--- config.mk ---
export PLATFORM = asap7
export DESIGN_NAME = branch_resolve_queue
export DESIGN_NICKNAME = d
export VERILOG_FILES = /design/src/rtl/branch_resolve_queue.sv
export SDC_FILE = /design/constraint.sdc
export NUM_CORES = 1
export LEC_CHECK = 0
export BUFFER_PORTS_ARGS = -buffer_cell BUFx2_ASAP7_75t_R
export CELL_PAD_IN_SITES_DETAIL_PLACEMENT = 0
export CELL_PAD_IN_SITES_GLOBAL_PLACEMENT = 1
export CORE_MARGIN = 0.5
export CORE_UTILIZATION = 52
export CORNER = WC
export CTS_CLUSTER_SIZE = 14
export DETAILED_ROUTE_END_ITERATION = 16
export PLACE_DENSITY = 0.84
export RECOVER_POWER = 50
export SYNTH_ARGS = -nofsm -noshare
export SYNTH_HDL_FRONTEND = slang
export SYNTH_SLANG_ARGS = --single-unit
--- constraint.sdc ---
# times in ps, capacitances in fF
create_clock -name clk -period 1560 [get_ports clk]
set_input_delay 78 -clock clk [delete_from_list [all_inputs] [get_ports clk]]
set_output_delay 78 -clock clk [all_outputs]
set_load 2 [all_outputs]
--- src/rtl/branch_resolve_queue.sv ---
// -----------------------------------------------------------------------------
// branch_resolve_queue
//
// In-order queue of branch predictions captured at fetch from the blt lookup.
// Execute always resolves the oldest outstanding branch. The block compares the
// actual outcome with the stored prediction and drives the blt update port. On
// a mispredict it raises flush with the corrected fetch PC.
//
// Parameters
//   ADDR_WIDTH  PC / target width
//   DEPTH       maximum number of outstanding unresolved branches (power of two)
//   DEPTH_LOG2  log2(DEPTH)
//   PC_INC      fall-through increment added to the branch PC
//
// Ports
//   clk               in   clock, rising edge
//   reset             in   synchronous, active-high reset
//   push              in   fetch issued a branch; enqueue this cycle
//   push_pc           in   branch PC
//   push_pred_taken   in   blt read_valid at fetch
//   push_pred_target  in   blt read_val at fetch (ignored when not predicted taken)
//   resolve           in   execute resolved the oldest branch
//   resolve_taken     in   actual direction
//   resolve_target    in   actual taken target
//   full              out  count == DEPTH (combinational)
//   empty             out  count == 0 (combinational)
//   count             out  occupied entries
//   blt_write         out  registered one-cycle pulse -> blt write
//   blt_write_key     out  resolved entry PC -> blt write_key
//   blt_write_val     out  resolve_target -> blt write_val
//   blt_hit           out  resolve_taken -> blt hit
//   flush             out  registered one-cycle pulse on mispredict
//   flush_pc          out  corrected next fetch PC, valid while flush=1
//   mispredict_count  out  saturating mispredict counter
// -----------------------------------------------------------------------------
module branch_resolve_queue #(
    parameter int unsigned ADDR_WIDTH = 32,
    parameter int unsigned DEPTH      = 8,
    parameter int unsigned DEPTH_LOG2 = 3,
    parameter int unsigned PC_INC     = 1
) (
    input  logic                  clk,
    input  logic                  reset,
    input  logic                  push,
    input  logic [ADDR_WIDTH-1:0] push_pc,
    input  logic                  push_pred_taken,
    input  logic [ADDR_WIDTH-1:0] push_pred_target,
    input  logic                  resolve,
    input  logic                  resolve_taken,
    input  logic [ADDR_WIDTH-1:0] resolve_target,
    output logic                  full,
    output logic                  empty,
    output logic [DEPTH_LOG2:0]   count,
    output logic                  blt_write,
    output logic [ADDR_WIDTH-1:0] blt_write_key,
    output logic [ADDR_WIDTH-1:0] blt_write_val,
    output logic                  blt_hit,
    output logic                  flush,
    output logic [ADDR_WIDTH-1:0] flush_pc,
    output logic [15:0]           mispredict_count
);

    localparam logic [DEPTH_LOG2:0]   DEPTH_C   = (DEPTH_LOG2+1)'(DEPTH);
    localparam logic [ADDR_WIDTH-1:0] PC_INC_C  = ADDR_WIDTH'(PC_INC);
    localparam logic [15:0]           MC_MAX_C  = 16'hFFFF;

    // ---------------------------------------------------------------
    // Entry storage (contents are don't-care after reset)
    // ---------------------------------------------------------------
    logic [ADDR_WIDTH-1:0] pc_mem_q     [DEPTH];
    logic                  taken_mem_q  [DEPTH];
    logic [ADDR_WIDTH-1:0] target_mem_q [DEPTH];

    // Queue control state
    logic [DEPTH_LOG2-1:0] head_q,  head_d;
    logic [DEPTH_LOG2-1:0] tail_q,  tail_d;
    logic [DEPTH_LOG2:0]   count_q, count_d;

    // Registered output state
    logic                  blt_write_q,  blt_write_d;
    logic [ADDR_WIDTH-1:0] blt_key_q,    blt_key_d;
    logic [ADDR_WIDTH-1:0] blt_val_q,    blt_val_d;
    logic                  blt_hit_q,    blt_hit_d;
    logic                  flush_q,      flush_d;
    logic [ADDR_WIDTH-1:0] flush_pc_q,   flush_pc_d;
    logic [15:0]           mis_cnt_q,    mis_cnt_d;

    // Combinational decode
    logic                  full_s;
    logic                  empty_s;
    logic                  eff_resolve_s;
    logic                  eff_push_s;
    logic                  mispredict_s;
    logic [ADDR_WIDTH-1:0] head_pc_s;
    logic                  head_taken_s;
    logic [ADDR_WIDTH-1:0] head_target_s;

    // Occupancy flags and head-entry read
    always_comb begin
        full_s        = (count_q == DEPTH_C);
        empty_s       = (count_q == (DEPTH_LOG2+1)'(0));
        head_pc_s     = pc_mem_q[head_q];
        head_taken_s  = taken_mem_q[head_q];
        head_target_s = target_mem_q[head_q];
    end

    // Resolve / mispredict / push qualification
    always_comb begin
        eff_resolve_s = resolve && !empty_s;
        mispredict_s  = 1'b0;
        if (eff_resolve_s) begin
            // The predicted target only matters when the blt predicted taken.
            mispredict_s = (resolve_taken != head_taken_s) ||
                           (resolve_taken && head_taken_s &&
                            (resolve_target != head_target_s));
        end else begin
            mispredict_s = 1'b0;
        end
        // A pop in the same cycle frees a slot, so a full queue can still accept.
        eff_push_s = push && (!full_s || eff_resolve_s) && !mispredict_s;
    end

    // Next-state for pointers and occupancy
    always_comb begin
        head_d  = head_q;
        tail_d  = tail_q;
        count_d = count_q;
        if (mispredict_s) begin
            // Everything younger than the mispredicted branch is wrong-path.
            head_d  = tail_q;
            tail_d  = tail_q;
            count_d = (DEPTH_LOG2+1)'(0);
        end else begin
            if (eff_resolve_s) begin
                head_d = head_q + DEPTH_LOG2'(1);
            end else begin
                head_d = head_q;
            end
            if (eff_push_s) begin
                tail_d = tail_q + DEPTH_LOG2'(1);
            end else begin
                tail_d = tail_q;
            end
            case ({eff_push_s, eff_resolve_s})
                2'b10:   count_d = count_q + (DEPTH_LOG2+1)'(1);
                2'b01:   count_d = count_q - (DEPTH_LOG2+1)'(1);
                default: count_d = count_q;
            endcase
        end
    end

    // Next-state for the blt update port, flush and mispredict counter
    always_comb begin
        blt_write_d = eff_resolve_s;
        blt_key_d   = blt_key_q;
        blt_val_d   = blt_val_q;
        blt_hit_d   = blt_hit_q;
        flush_d     = mispredict_s;
        flush_pc_d  = flush_pc_q;
        mis_cnt_d   = mis_cnt_q;
        if (eff_resolve_s) begin
            // Every resolve trains the blt, correct or not.
            blt_key_d = head_pc_s;
            blt_val_d = resolve_target;
            blt_hit_d = resolve_taken;
        end else begin
            blt_key_d = blt_key_q;
            blt_val_d = blt_val_q;
            blt_hit_d = blt_hit_q;
        end
        if (mispredict_s) begin
            if (resolve_taken) begin
                flush_pc_d = resolve_target;
            end else begin
                flush_pc_d = head_pc_s + PC_INC_C;
            end
            if (mis_cnt_q != MC_MAX_C) begin
                mis_cnt_d = mis_cnt_q + 16'd1;
            end else begin
                mis_cnt_d = mis_cnt_q;
            end
        end else begin
            flush_pc_d = flush_pc_q;
            mis_cnt_d  = mis_cnt_q;
        end
    end

    // Entry write on an accepted push
    always_ff @(posedge clk) begin
        if (!reset && eff_push_s) begin
            pc_mem_q[tail_q]     <= push_pc;
            taken_mem_q[tail_q]  <= push_pred_taken;
            target_mem_q[tail_q] <= push_pred_target;
        end
    end

    // Control and output state registers
    always_ff @(posedge clk) begin
        if (reset) begin
            head_q      <= DEPTH_LOG2'(0);
            tail_q      <= DEPTH_LOG2'(0);
            count_q     <= (DEPTH_LOG2+1)'(0);
            blt_write_q <= 1'b0;
            blt_key_q   <= ADDR_WIDTH'(0);
            blt_val_q   <= ADDR_WIDTH'(0);
            blt_hit_q   <= 1'b0;
            flush_q     <= 1'b0;
            flush_pc_q  <= ADDR_WIDTH'(0);
            mis_cnt_q   <= 16'd0;
        end else begin
            head_q      <= head_d;
            tail_q      <= tail_d;
            count_q     <= count_d;
            blt_write_q <= blt_write_d;
            blt_key_q   <= blt_key_d;
            blt_val_q   <= blt_val_d;
            blt_hit_q   <= blt_hit_d;
            flush_q     <= flush_d;
            flush_pc_q  <= flush_pc_d;
            mis_cnt_q   <= mis_cnt_d;
        end
    end

    assign full             = full_s;
    assign empty            = empty_s;
    assign count            = count_q;
    assign blt_write        = blt_write_q;
    assign blt_write_key    = blt_key_q;
    assign blt_write_val    = blt_val_q;
    assign blt_hit          = blt_hit_q;
    assign flush            = flush_q;
    assign flush_pc         = flush_pc_q;
    assign mispredict_count = mis_cnt_q;

endmodule

# Word-level counts from Yosys, hierarchy flattened
# Memories as Yosys holds them, arrays and structs flattened. A register that Yosys moved wholly into a read port is not among the register bits.
# Cells that the tools add are included.
# op_classes
add_sub_neg,6
n_eq_ne,6
muxes,13
bitwise_logic,1
reduce_logical,18
# ops
cell,n
$add 32x1->32 const B,1
$mux 32,1
$ne 32x32->1,1
$mux 3,8
$add 16x1->16 const B,1
$ne 16x16->1 const B,1
$pmux 4 s2,1
$add 3x1->3 const B,2
$logic_and 1x1->1,6
$add 4x1->4 const B,1
$eq 4x4->1 const B,1
$logic_not 1->1,4
$logic_not 4->1,1
$reduce_and 2->1,2
$reduce_bool 2->1,2
$sub 4x1->4 const B,1
$mux 1,3
$eq 2x1->1 const B,1
$eq 2x2->1 const B,1
$logic_or 1x1->1,2
$reduce_or 2->1,1
$ne 1x1->1,1
$not 1->1,1
# totals
regBits,125
ramBits,520
input_bits,102
out_inout_bits,121
wordCells,57
mem_count,3
# mem_list
memory,words,width,rd,rd_clocked_by_memory_dff,write_ports,line,rtl
pc_mem_q,8,32,1,1,1,70,logic [ADDR_WIDTH-1:0] pc_mem_q [DEPTH];
target_mem_q,8,32,1,1,1,72,logic [ADDR_WIDTH-1:0] target_mem_q [DEPTH];
taken_mem_q,8,1,1,1,1,71,logic taken_mem_q [DEPTH];

# Depth between registers and ports, before layout
# Gate-level depths: netlist of run 1.
# depth
depth_word,9
mapped_depth,17
depth_no_buf,14

# Worst setup path before layout of run 1
# No wires, ideal clock.
# synth_path
kind,register to register
start,register with a tool-made name
end,register flush_pc_q[21] (netlist: flush_pc[21])
setup_time_ps,27.6
t_arrival_ps,748.6
required_ps,1532.4
slack_ps,783.9
stages_incl_launch_ff,15
path_buffers,5
period_less_slack_ps,776.1
path_cell_list,DFFHQNx1 -> BUFx6f -> BUFx2 -> OA211x2 -> OR3x1 -> NAND2x1 -> XNOR2x2 -> OR5x1 -> OR4x1 -> OAI21x1 -> BUFx6f -> AND2x4 -> BUFx2 -> AO32x1 -> BUFx2
# synth_rtl
item,line,rtl
end signal: assignment,219,flush_pc_q <= flush_pc_d;
end: declaration,85,"logic [ADDR_WIDTH-1:0] flush_pc_q, flush_pc_d;"

==> results.sh, run 1 <==
export IMPL_syn_nets=4114
export IMPL_post_route_drc_count=0
export IMPL_grt_max_degree=122
export IMPL_die_x_um=31.2
export IMPL_ant_nets=0
export IMPL_synth_area_top_cells="DFFHQNx1 (40%), AO21x1 (13%), AND4x1 (11%), OA211x2 (7.3%), INVx1 (6.2%)"
export IMPL_status="finished, violations left"
export IMPL_cp_end_kind="flip-flop"
export IMPL_io_pin_count=223
export IMPL_synth_comb_area_leader="compound AO/OA/AOI/OAI gates"
export IMPL_synth_area_sq_um=474
export IMPL_syn_inst=4011
export IMPL_clk_latency_ps=155
export IMPL_min_period_ps=1419
export IMPL_synth_simple_area_share=0.221
export IMPL_cts_sinks=648
export IMPL_arrival_ps=1546
export IMPL_initial_utilization=0.524
export IMPL_cts_tree="done"
export IMPL_tightest_slew_ps=511
export IMPL_rsz0062_at_grt="no"
export IMPL_ys_seq_area_frac=0.399
export IMPL_r2r_slack_ps=141
export IMPL_ir_drop_v=0.00194
export IMPL_failed_checks="max-slew violations"
export IMPL_synth_top_area_frac=0.399
export IMPL_yosys_area_share_xor_xnor=0.0108
export IMPL_design_area_sq_um=495
export IMPL_via_count=36700
export IMPL_holdPathEnd="blt_write_val[18]"
export IMPL_dieArea_sq_um=972
export IMPL_first_pass_iters=4
export IMPL_critPathKind="flip-flop to flip-flop"
export IMPL_ys_ff_latch=648
export IMPL_r2r_end="target_mem_q[2][0]"
export IMPL_synth_compound_area_frac=0.232
export IMPL_wl_mm=12.7
export IMPL_htree_num_levels=2
export IMPL_finalCritPeriodShare=0.910
export IMPL_final_cell_mix="AO21x1 (687), INVx1 (670), DFFHQNx1 (645), AND4x1 (529), BUFx2 (381)"
export IMPL_clkTransAtPathRegs_ps=21
export IMPL_crit_required_ps=1687
export IMPL_grtUsageTotal=0.151
export IMPL_die_h_um=31.2
export IMPL_dpl_cell_area_sq_um=469
export IMPL_p_per_area_nw_per_um2=3500
export IMPL_drv_cap=0
export IMPL_slowest_delay_ps=192
export IMPL_skew_ps=20.5
export IMPL_fin_nets=4096
export IMPL_coreArea_sq_um=903
export IMPL_first_iter_violations=1215
export IMPL_clockBufferDepth=3
export IMPL_area_growth_pct=4.53
export IMPL_hpwl_mm=7.46
export IMPL_synth_main_ff_cell="DFFHQNx1"
export IMPL_min_delay_path_depth=2
export IMPL_ys_warn_count=1
export IMPL_drive_gt1_frac=0.225
export IMPL_max_slew_margin=-0.598
export IMPL_diodes=0
export IMPL_portBuffers=222
export IMPL_hp_class="primary input to flip-flop"
export IMPL_yosysUniqueCellTypes=39
export IMPL_cp_cell_sequence="INVx1 > BUFx2 > NAND2x1 > OA211x2 > OR4x1 > XOR2x2 > OR3x1 > OR4x1 > OAI21x1 > BUFx6f > BUFx6f > AND4x1 > AO21x1"
export IMPL_p_leak_nw=6170
export IMPL_min_from="resolve_target[18]"
export IMPL_cts_made_buffers=52
export IMPL_slew_violations=365
export IMPL_overflow=0
export IMPL_vias_per_cell=8.55
export IMPL_cts_root_buf="BUFx8"
export IMPL_routabilityCongestion=0.586
export IMPL_reg2reg_depth=13
export IMPL_avgSynthCellArea_sq_um=0.118
export IMPL_fp_row_count=111
export IMPL_synthAdderAreaFrac=0.000431
export IMPL_grt_pass1_wl_mm=18.3
export IMPL_synth_largest_area_cell="DFFHQNx1"
export IMPL_cp_start_kind="flip-flop"
export IMPL_avgRoutedWirePerCell_um=2.96
export IMPL_synth_async_reset_ratio=0
export IMPL_cpMaxStageDelayCell="BUFx2"
export IMPL_worstPathMaxFanout=121
export IMPL_finalHoldViolations=0
export IMPL_final_common_cell="AO21x1"
export IMPL_max_freq_mhz=705
export IMPL_setup_violations=0
export IMPL_grt_pass1_vias=30700
export IMPL_fin_tns_setup_ps=0
-- critical path: cells and delay by family (launching register included) --
kind / cells / cell delay [ps]
flops: 1 / 187
xor+xnor: 1 / 45
simple gates: 5 / 318
compound gates: 3 / 139
buf+inv: 4 / 585
-- area by class of cell --
class                           instances  area (sq um)
Tap cell                              278          8.11
Sequential cell                       648           189
Clock buffer                           74          17.6
Timing Repair Buffer                  387          29.5
Inverter                              674          29.6
Multi-Input combinational cell       2230           220
Fill cell                            4787           408
Clock inverter                          4          1.28
-- logic make-up after synthesis --
kind of cell	count (synthesis)
AO/OA/AOI/OAI	1104
XOR/XNOR	32
adder cells (fa/ha/maj)	1
buffers and inverters	1133
flip-flops	648
AND/OR/NAND/NOR	1093
-- power breakdown --
part	switching (mW)	internal, mW
clock network	0.147	0.185
registers	0.0546	0.599
logic	0.402	0.339
total	0.604	1.12
-- layer usage --
metal	track usage	vias up	wire, um
M3	0.294	2698	5890
M7	0	-	0
M5	0.0194	0	224
M2	0.380	20200	4780
M4	0.0459	221	1800
M6	0	0	0
M1	-	13600	-
-- cells in the mapped netlist, drive strengths merged, types with 17 or more instances --
| master | count |
|---|---|
| AND2 | 43 |
| AND3 | 40 |
| AND4 | 529 |
| AO21 | 687 |
| BUF | 459 |
| DFFHQN | 648 |
| INV | 674 |
| NAND2 | 264 |
| NOR2 | 63 |
| OA21 | 36 |
| OA211 | 296 |
| OAI21 | 20 |
| OR2 | 17 |
| OR3 | 97 |
| OR4 | 17 |
| XNOR2 | 26 |
-- stage by stage --
step,util,setup slack (ps),std cells,hold WS (ps),total power [mW]
5_1_grt,0.548,125,4295,0.993,1.78
6_report,0.548,141,4295,9.60,1.73
4_1_cts,0.548,315,4294,0.156,1.72
3_3_place_gp,0.519,326,4113,77.0,1.39
2_1_floorplan,-,784,4011,74.3,1.31
3_5_place_dp,0.519,322,4113,79.8,1.40
-- worst max-delay path by stage --
stage	slack (ps)	to	from	cells past startpoint
6_report	141	target_mem_q[2][0]	flip-flop	13
5_1_grt	125	pc_mem_q[5][20]	flip-flop	13
4_1_cts	315	target_mem_q[7][20]	flip-flop	13
3_5_place_dp	322	target_mem_q[5][12]	flip-flop	13
3_3_place_gp	326	target_mem_q[0][15]	flip-flop	13
2_1_floorplan	784	flush_pc[21]	flip-flop	14
-- registers in the layout, indices dropped and copies added (netlist names), 3 cells and up, named ones only --
register and cells:
tail_q 3, pc_mem_q 256, blt_write_key 32, count 4, target_mem_q 256, mispredict_count 16, blt_write_val 32, head_q 3
taken_mem_q 8, flush_pc 32
-- repair_timing --
| item | CTS | global route |
|---|---|---|
| hold buffers | 103 | 1 |
| endpoints found under the hold margin | 560 | 1 |
| resized for setup | 0 | 0 |
| setup buffers | 0 | 0 |
Power figures use the tool's default switching activity.
==> inputs of run 2 (changes only) <==
CORE_UTILIZATION = 45   (was 52)
PLACE_DENSITY = 0.75   (was 0.84)
==> run 2 against run 1 <==
Final area about the same. Register-to-register slack better by 45 ps. Clock power about the same. Critical endpoint is now target_mem_q[1][0]. Via count down 0.45%. Cell count up 0.49%. Sequential share of layout area barely moved. Wire length is 3.1% higher. Critical path type unchanged. Fmax rose by 3.3%. Global-route usage is 1.6 points lower. The run still ends with max-slew violations unresolved. First-iteration DRC count down 23%. Worst hold slack improved by 4.7 ps.
==> results.sh, run 2 (same netlist as run 1, synthesis figures left out) <==
export IMPL_diodes=0
export IMPL_arrival_ps=1492
export IMPL_cp_start_kind="flip-flop"
export IMPL_grt_pass1_wl_mm=18.8
export IMPL_p_leak_nw=6170
export IMPL_ir_drop_v=0.00189
export IMPL_max_slew_margin=-0.213
export IMPL_finalHoldViolations=0
export IMPL_cts_resized=0
export IMPL_postCtsSetupBuffers=0
export IMPL_htree_num_levels=2
export IMPL_clk_latency_ps=152
export IMPL_fin_nets=4095
export IMPL_setup_violations=0
export IMPL_drive_gt1_frac=0.224
export IMPL_cts_root_buf="BUFx8"
export IMPL_tightest_slew_ps=388
export IMPL_vias_per_cell=8.47
export IMPL_cts_sinks=648
export IMPL_status="finished, violations left"
export IMPL_cts_made_buffers=52
export IMPL_cts_tree="done"
export IMPL_grt_pass1_vias=30500
export IMPL_io_pin_count=223
export IMPL_dieArea_sq_um=1120
export IMPL_crit_required_ps=1677
export IMPL_fin_tns_setup_ps=0
export IMPL_ant_nets=0
export IMPL_slowest_delay_ps=188
export IMPL_first_iter_violations=937
export IMPL_wl_mm=13.1
export IMPL_portBuffers=222
export IMPL_coreArea_sq_um=1050
export IMPL_clkTransAtPathRegs_ps=20
export IMPL_via_count=36500
export IMPL_min_period_ps=1374
export IMPL_cpMaxStageDelayCell="INVx1"
export IMPL_worstPathMaxFanout=121
export IMPL_reg_top3="pc_mem_q x256, target_mem_q x256"
export IMPL_area_growth_pct=4.60
export IMPL_die_x_um=33.4
export IMPL_final_common_cell="AO21x1"
export IMPL_fp_row_count=120
export IMPL_cts_hold_fix_buffers=107
export IMPL_clockBufferDepth=3
export IMPL_holdWs_ps=14.3
export IMPL_routabilityCongestion=0.567
export IMPL_post_route_drc_count=0
export IMPL_max_freq_mhz=728
export IMPL_final_cell_mix="AO21x1 (687), INVx1 (670), DFFHQNx1 (645), AND4x1 (529), BUFx2 (382)"
export IMPL_slew_violations=306
export IMPL_drv_cap=0
export IMPL_initial_utilization=0.451
export IMPL_failed_checks="max-slew violations"
export IMPL_first_pass_iters=4
export IMPL_crit_path_frequent_cell="OR4x1"
export IMPL_critPathKind="flip-flop to flip-flop"
export IMPL_skew_ps=17.8
export IMPL_finalCritPeriodShare=0.881
export IMPL_hpwl_mm=7.57
export IMPL_grt_max_degree=122
export IMPL_p_per_area_nw_per_um2=3500
export IMPL_grtUsageTotal=0.136
export IMPL_cp_cell_sequence="INVx1 > AND2x2 > OA211x2 > OR4x1 > AO221x1 > OR5x1 > OR4x1 > OAI21x1 > BUFx5 > BUFx6f > AND4x1 > AO21x1"
export IMPL_rsz0062_at_grt="no"
export IMPL_hp_class="primary input to flip-flop"
export IMPL_cp_end_kind="flip-flop"
export IMPL_overflow=0
export IMPL_avgRoutedWirePerCell_um=3.03
export IMPL_die_h_um=33.4
## run 2: cell count changes in the layout (fill, tap and decap cells not counted)
cell        before  now
AND2x4           0    1
BUFx6f           8   13
BUFx2          381  382
AND2x2          43   42
BUFx16f         47   48
CKINVDCx16       1    0
BUFx3            5    2
CKINVDCx11       1    0
INVx8            1    2
BUFx5           15   10
## run 2: through the flow
step / area [sq um] / setup WS [ps] / std cells / util / power, mW
final: 495 / 186 / 4316 / 0.472 / 1.73
after global routing: 495 / 173 / 4316 / 0.472 / 1.79
after CTS: 496 / 321 / 4316 / 0.472 / 1.73
after detailed placement: 469 / 329 / 4132 / 0.447 / 1.40
after global placement: 469 / 334 / 4132 / 0.447 / 1.40
after floorplan: 474 / 784 / 4011 / - / 1.31
## run 2: area by class of cell
class | instances | area (sq um)
Clock buffer | 74 | 17.8
Clock inverter | 3 | 0.612
Fill cell | 5575 | 554
Inverter | 674 | 29.6
Multi-Input combinational cell | 2230 | 220
Sequential cell | 648 | 189
Tap cell | 301 | 8.78
Timing Repair Buffer | 386 | 29.6
## run 2: metal layers
layer	routed length, um	vias to the layer above	part of all wire	GRT usage
M1	-	13600	-	-
M2	5410	20300	0.41	0.352
M3	6050	2409	0.46	0.263
M4	1390	213	0.11	0.0292
M5	235	4	0.018	0.0175
M6	0	0	0	0
M7	0	-	0	0
## run 2: power breakdown
group | internal [mW] | leakage (nW) | switching [mW]
Clock | 0.186 | 384 | 0.146
Combinational | 0.338 | 4030 | 0.403
Sequential | 0.599 | 1750 | 0.0544
Total | 1.12 | 6170 | 0.603
## run 2: worst max-delay path, delay by kind of cell (launching register included)
| family | cells | cell delay, ps |
|---|---|---|
| AO/OA/AOI/OAI | 4 | 199 |
| flip-flops | 1 | 177 |
| AND/OR/NAND/NOR | 5 | 437 |
| buffers and inverters | 3 | 395 |
## run 2: worst paths after layout
path | from | endpoint | slack [ps] | cells after the start
worst max-delay path | flip-flop | target_mem_q[1][0] | 186 | 12
worst min-delay path | resolve_target[3] | blt_write_val[3] | 14 | 3
worst max register to register | flip-flop | target_mem_q[1][0] | 186 | 12
worst min register to register | flush_pc[18] | flush_pc[18] | 82 | 1
==> inputs of run 3 (changes only) <==
CORE_UTILIZATION = 30   (was 45)
PLACE_DENSITY = 0.53   (was 0.75)
==> run 3 against run 2 <==
The flow still finishes with violations (max-slew violations). Non-clock buffer count up 8. Fmax decreased by 0.38%. Wire length grew 19%. Critical path depth grew 1. Register-to-register slack lost 5 ps. Largest power group unchanged.
==> results.sh, run 3 (same netlist as run 1, synthesis figures left out) <==
export IMPL_status="finished, violations left"
export IMPL_failed_checks="max-slew violations"
export IMPL_via_count=36500
export IMPL_clkTransAtPathRegs_ps=21
export IMPL_drv_cap=0
export IMPL_setup_violations=0
export IMPL_die_x_um=40.7
export IMPL_final_cell_mix="AO21x1 (686), INVx1 (669), DFFHQNx1 (645), AND4x1 (529), BUFx2 (373)"
export IMPL_setup_slack_ps=180
export IMPL_stdcell_count=4378
export IMPL_p_clk_frac=0.187
export IMPL_dp_slack_ps=351
export IMPL_cts_root_buf="BUFx8"
export IMPL_rsz0062_at_grt="no"
export IMPL_diodes=0
export IMPL_ir_drop_v=0.000979
export IMPL_hpwl_mm=9.16
export IMPL_postCtsSetupBuffers=0
export IMPL_crit_family="buffers and inverters"
export IMPL_regArea_sq_um=189
export IMPL_combPwrFrac=0.437
export IMPL_grtUsageTotal=0.108
export IMPL_ant_nets=0
export IMPL_fin_nets=4103
export IMPL_area_growth_pct=4.92
export IMPL_max_slew_margin=-0.513
export IMPL_initial_utilization=0.301
export IMPL_pwr_share_seq=0.376
export IMPL_cp_cell_sequence="BUFx5 > BUFx2 > NAND2x1 > OA211x2 > OR3x1 > AO33x2 > OR5x1 > OR4x1 > OAI21x1 > BUFx6f > BUFx2 > AND4x1 > AO21x1"
export IMPL_reg_top3="pc_mem_q x256, target_mem_q x256"
export IMPL_slowest_delay_ps=242
export IMPL_clockBufferDepth=3
export IMPL_p_leak_nw=6170
export IMPL_fin_tns_setup_ps=0
export IMPL_avgRoutedWirePerCell_um=3.55
export IMPL_clk_latency_ps=150
export IMPL_cts_tree="done"
export IMPL_critPathKind="flip-flop to flip-flop"
export IMPL_final_common_cell="AO21x1"
export IMPL_skew_ps=15.7
export IMPL_multi_input_area_sq_um=220
export IMPL_max_freq_mhz=725
export IMPL_crit_path_frequent_cell="BUFx2"
export IMPL_cpMaxStageDelayCell="BUFx2"
export IMPL_min_period_ps=1380
export IMPL_grt_pass1_vias=30500
export IMPL_grt_pass1_wl_mm=21.4
export IMPL_cp_buffers_inverters=4
export IMPL_portBuffers=222
export IMPL_overflow=0
export IMPL_first_iter_violations=845
export IMPL_grt_max_degree=99
export IMPL_cts_sinks=648
export IMPL_finalCritPeriodShare=0.884
export IMPL_internal_power_mw=1.12
export IMPL_routabilityCongestion=0.557
export IMPL_crit_required_ps=1679
export IMPL_nFillCells=7577
export IMPL_p_per_area_nw_per_um2=3510
export IMPL_cp_start_kind="flip-flop"
export IMPL_worstPathMaxFanout=76
export IMPL_cts_made_buffers=52
export IMPL_finalHoldViolations=0
export IMPL_arrival_ps=1498
export IMPL_cp_end_kind="flip-flop"
export IMPL_dieArea_sq_um=1660
export IMPL_first_pass_iters=4
export IMPL_fp_row_count=147
export IMPL_htree_num_levels=2
export IMPL_hp_class="primary input to flip-flop"
export IMPL_die_h_um=40.7
export IMPL_swShare=0.355
export IMPL_wl_mm=15.5
export IMPL_post_route_drc_count=0
export IMPL_dp_cells=4209
export IMPL_drive_gt1_frac=0.224
export IMPL_coreArea_sq_um=1580
export IMPL_tightest_slew_ps=484
export IMPL_p_sw_mw=0.618
export IMPL_slew_violations=269
export IMPL_io_pin_count=223
export IMPL_vias_per_cell=8.34
==> run 3: repair_timing <==
action	in CTS	in global routing
resized for setup	0	0
endpoints found under the hold margin	559	0
hold buffers	105	0
==> run 3: final timing paths <==
kind                                         from               end  slack [ps]  cells after the start
worst max register to register          flip-flop   pc_mem_q[2][12]         180                     13
worst min-delay path            resolve_target[0]  blt_write_val[0]          16                      3
worst max-delay path                    flip-flop   pc_mem_q[2][12]         180                     13
worst min register to register       flush_pc[18]      flush_pc[18]          79                      1
==> run 3: routing by layer <==
metal  global-route usage  wire length [um]  vias up
M7                      0                 0        -
M6                      0                 0        0
M5                 0.0120               211        0
M4                 0.0259              1180      153
M3                  0.202              6970     1711
M2                  0.287              7170    21000
M1                      -                 -    13600
==> run 3: final cells by class <==
| class | count | share of cell area |
|---|---|---|
| clock buffers | 63 | 0.0342 |
| multi-input cells | 2230 | 0.443 |
| well taps | 368 | 0.0216 |
| repair buffers | 394 | 0.0607 |
| clock inverters | 1 | 0.000646 |
| inverters | 674 | 0.0596 |
| flip-flops and latches | 648 | 0.380 |
==> run 3: tightest hold or removal path: cells and delay by family <==
family	cells	cell delay [ps]
compound gates	1	49
buf+inv	2	56
==> run 3: power by group through the flow <==
stage	Combinational, mW	Sequential (mW)	Clock [mW]
6_report	0.762	0.654	0.327
4_1_cts	0.761	0.655	0.331
3_3_place_gp	0.755	0.668	0
3_5_place_dp	0.755	0.668	0
5_1_grt	0.801	0.660	0.344
2_1_floorplan	0.649	0.658	0
==> run 3: through the flow <==
step | hold slack, ps | instance area, sq um | utilization | total power [mW]
after floorplan | 74.3 | 474 | - | 1.31
after global placement | 76.8 | 472 | 0.300 | 1.42
after detailed placement | 79.6 | 472 | 0.300 | 1.42
after CTS | 1.20 | 497 | 0.316 | 1.75
after global routing | 1.93 | 497 | 0.315 | 1.81
final | 15.7 | 497 | 0.315 | 1.74
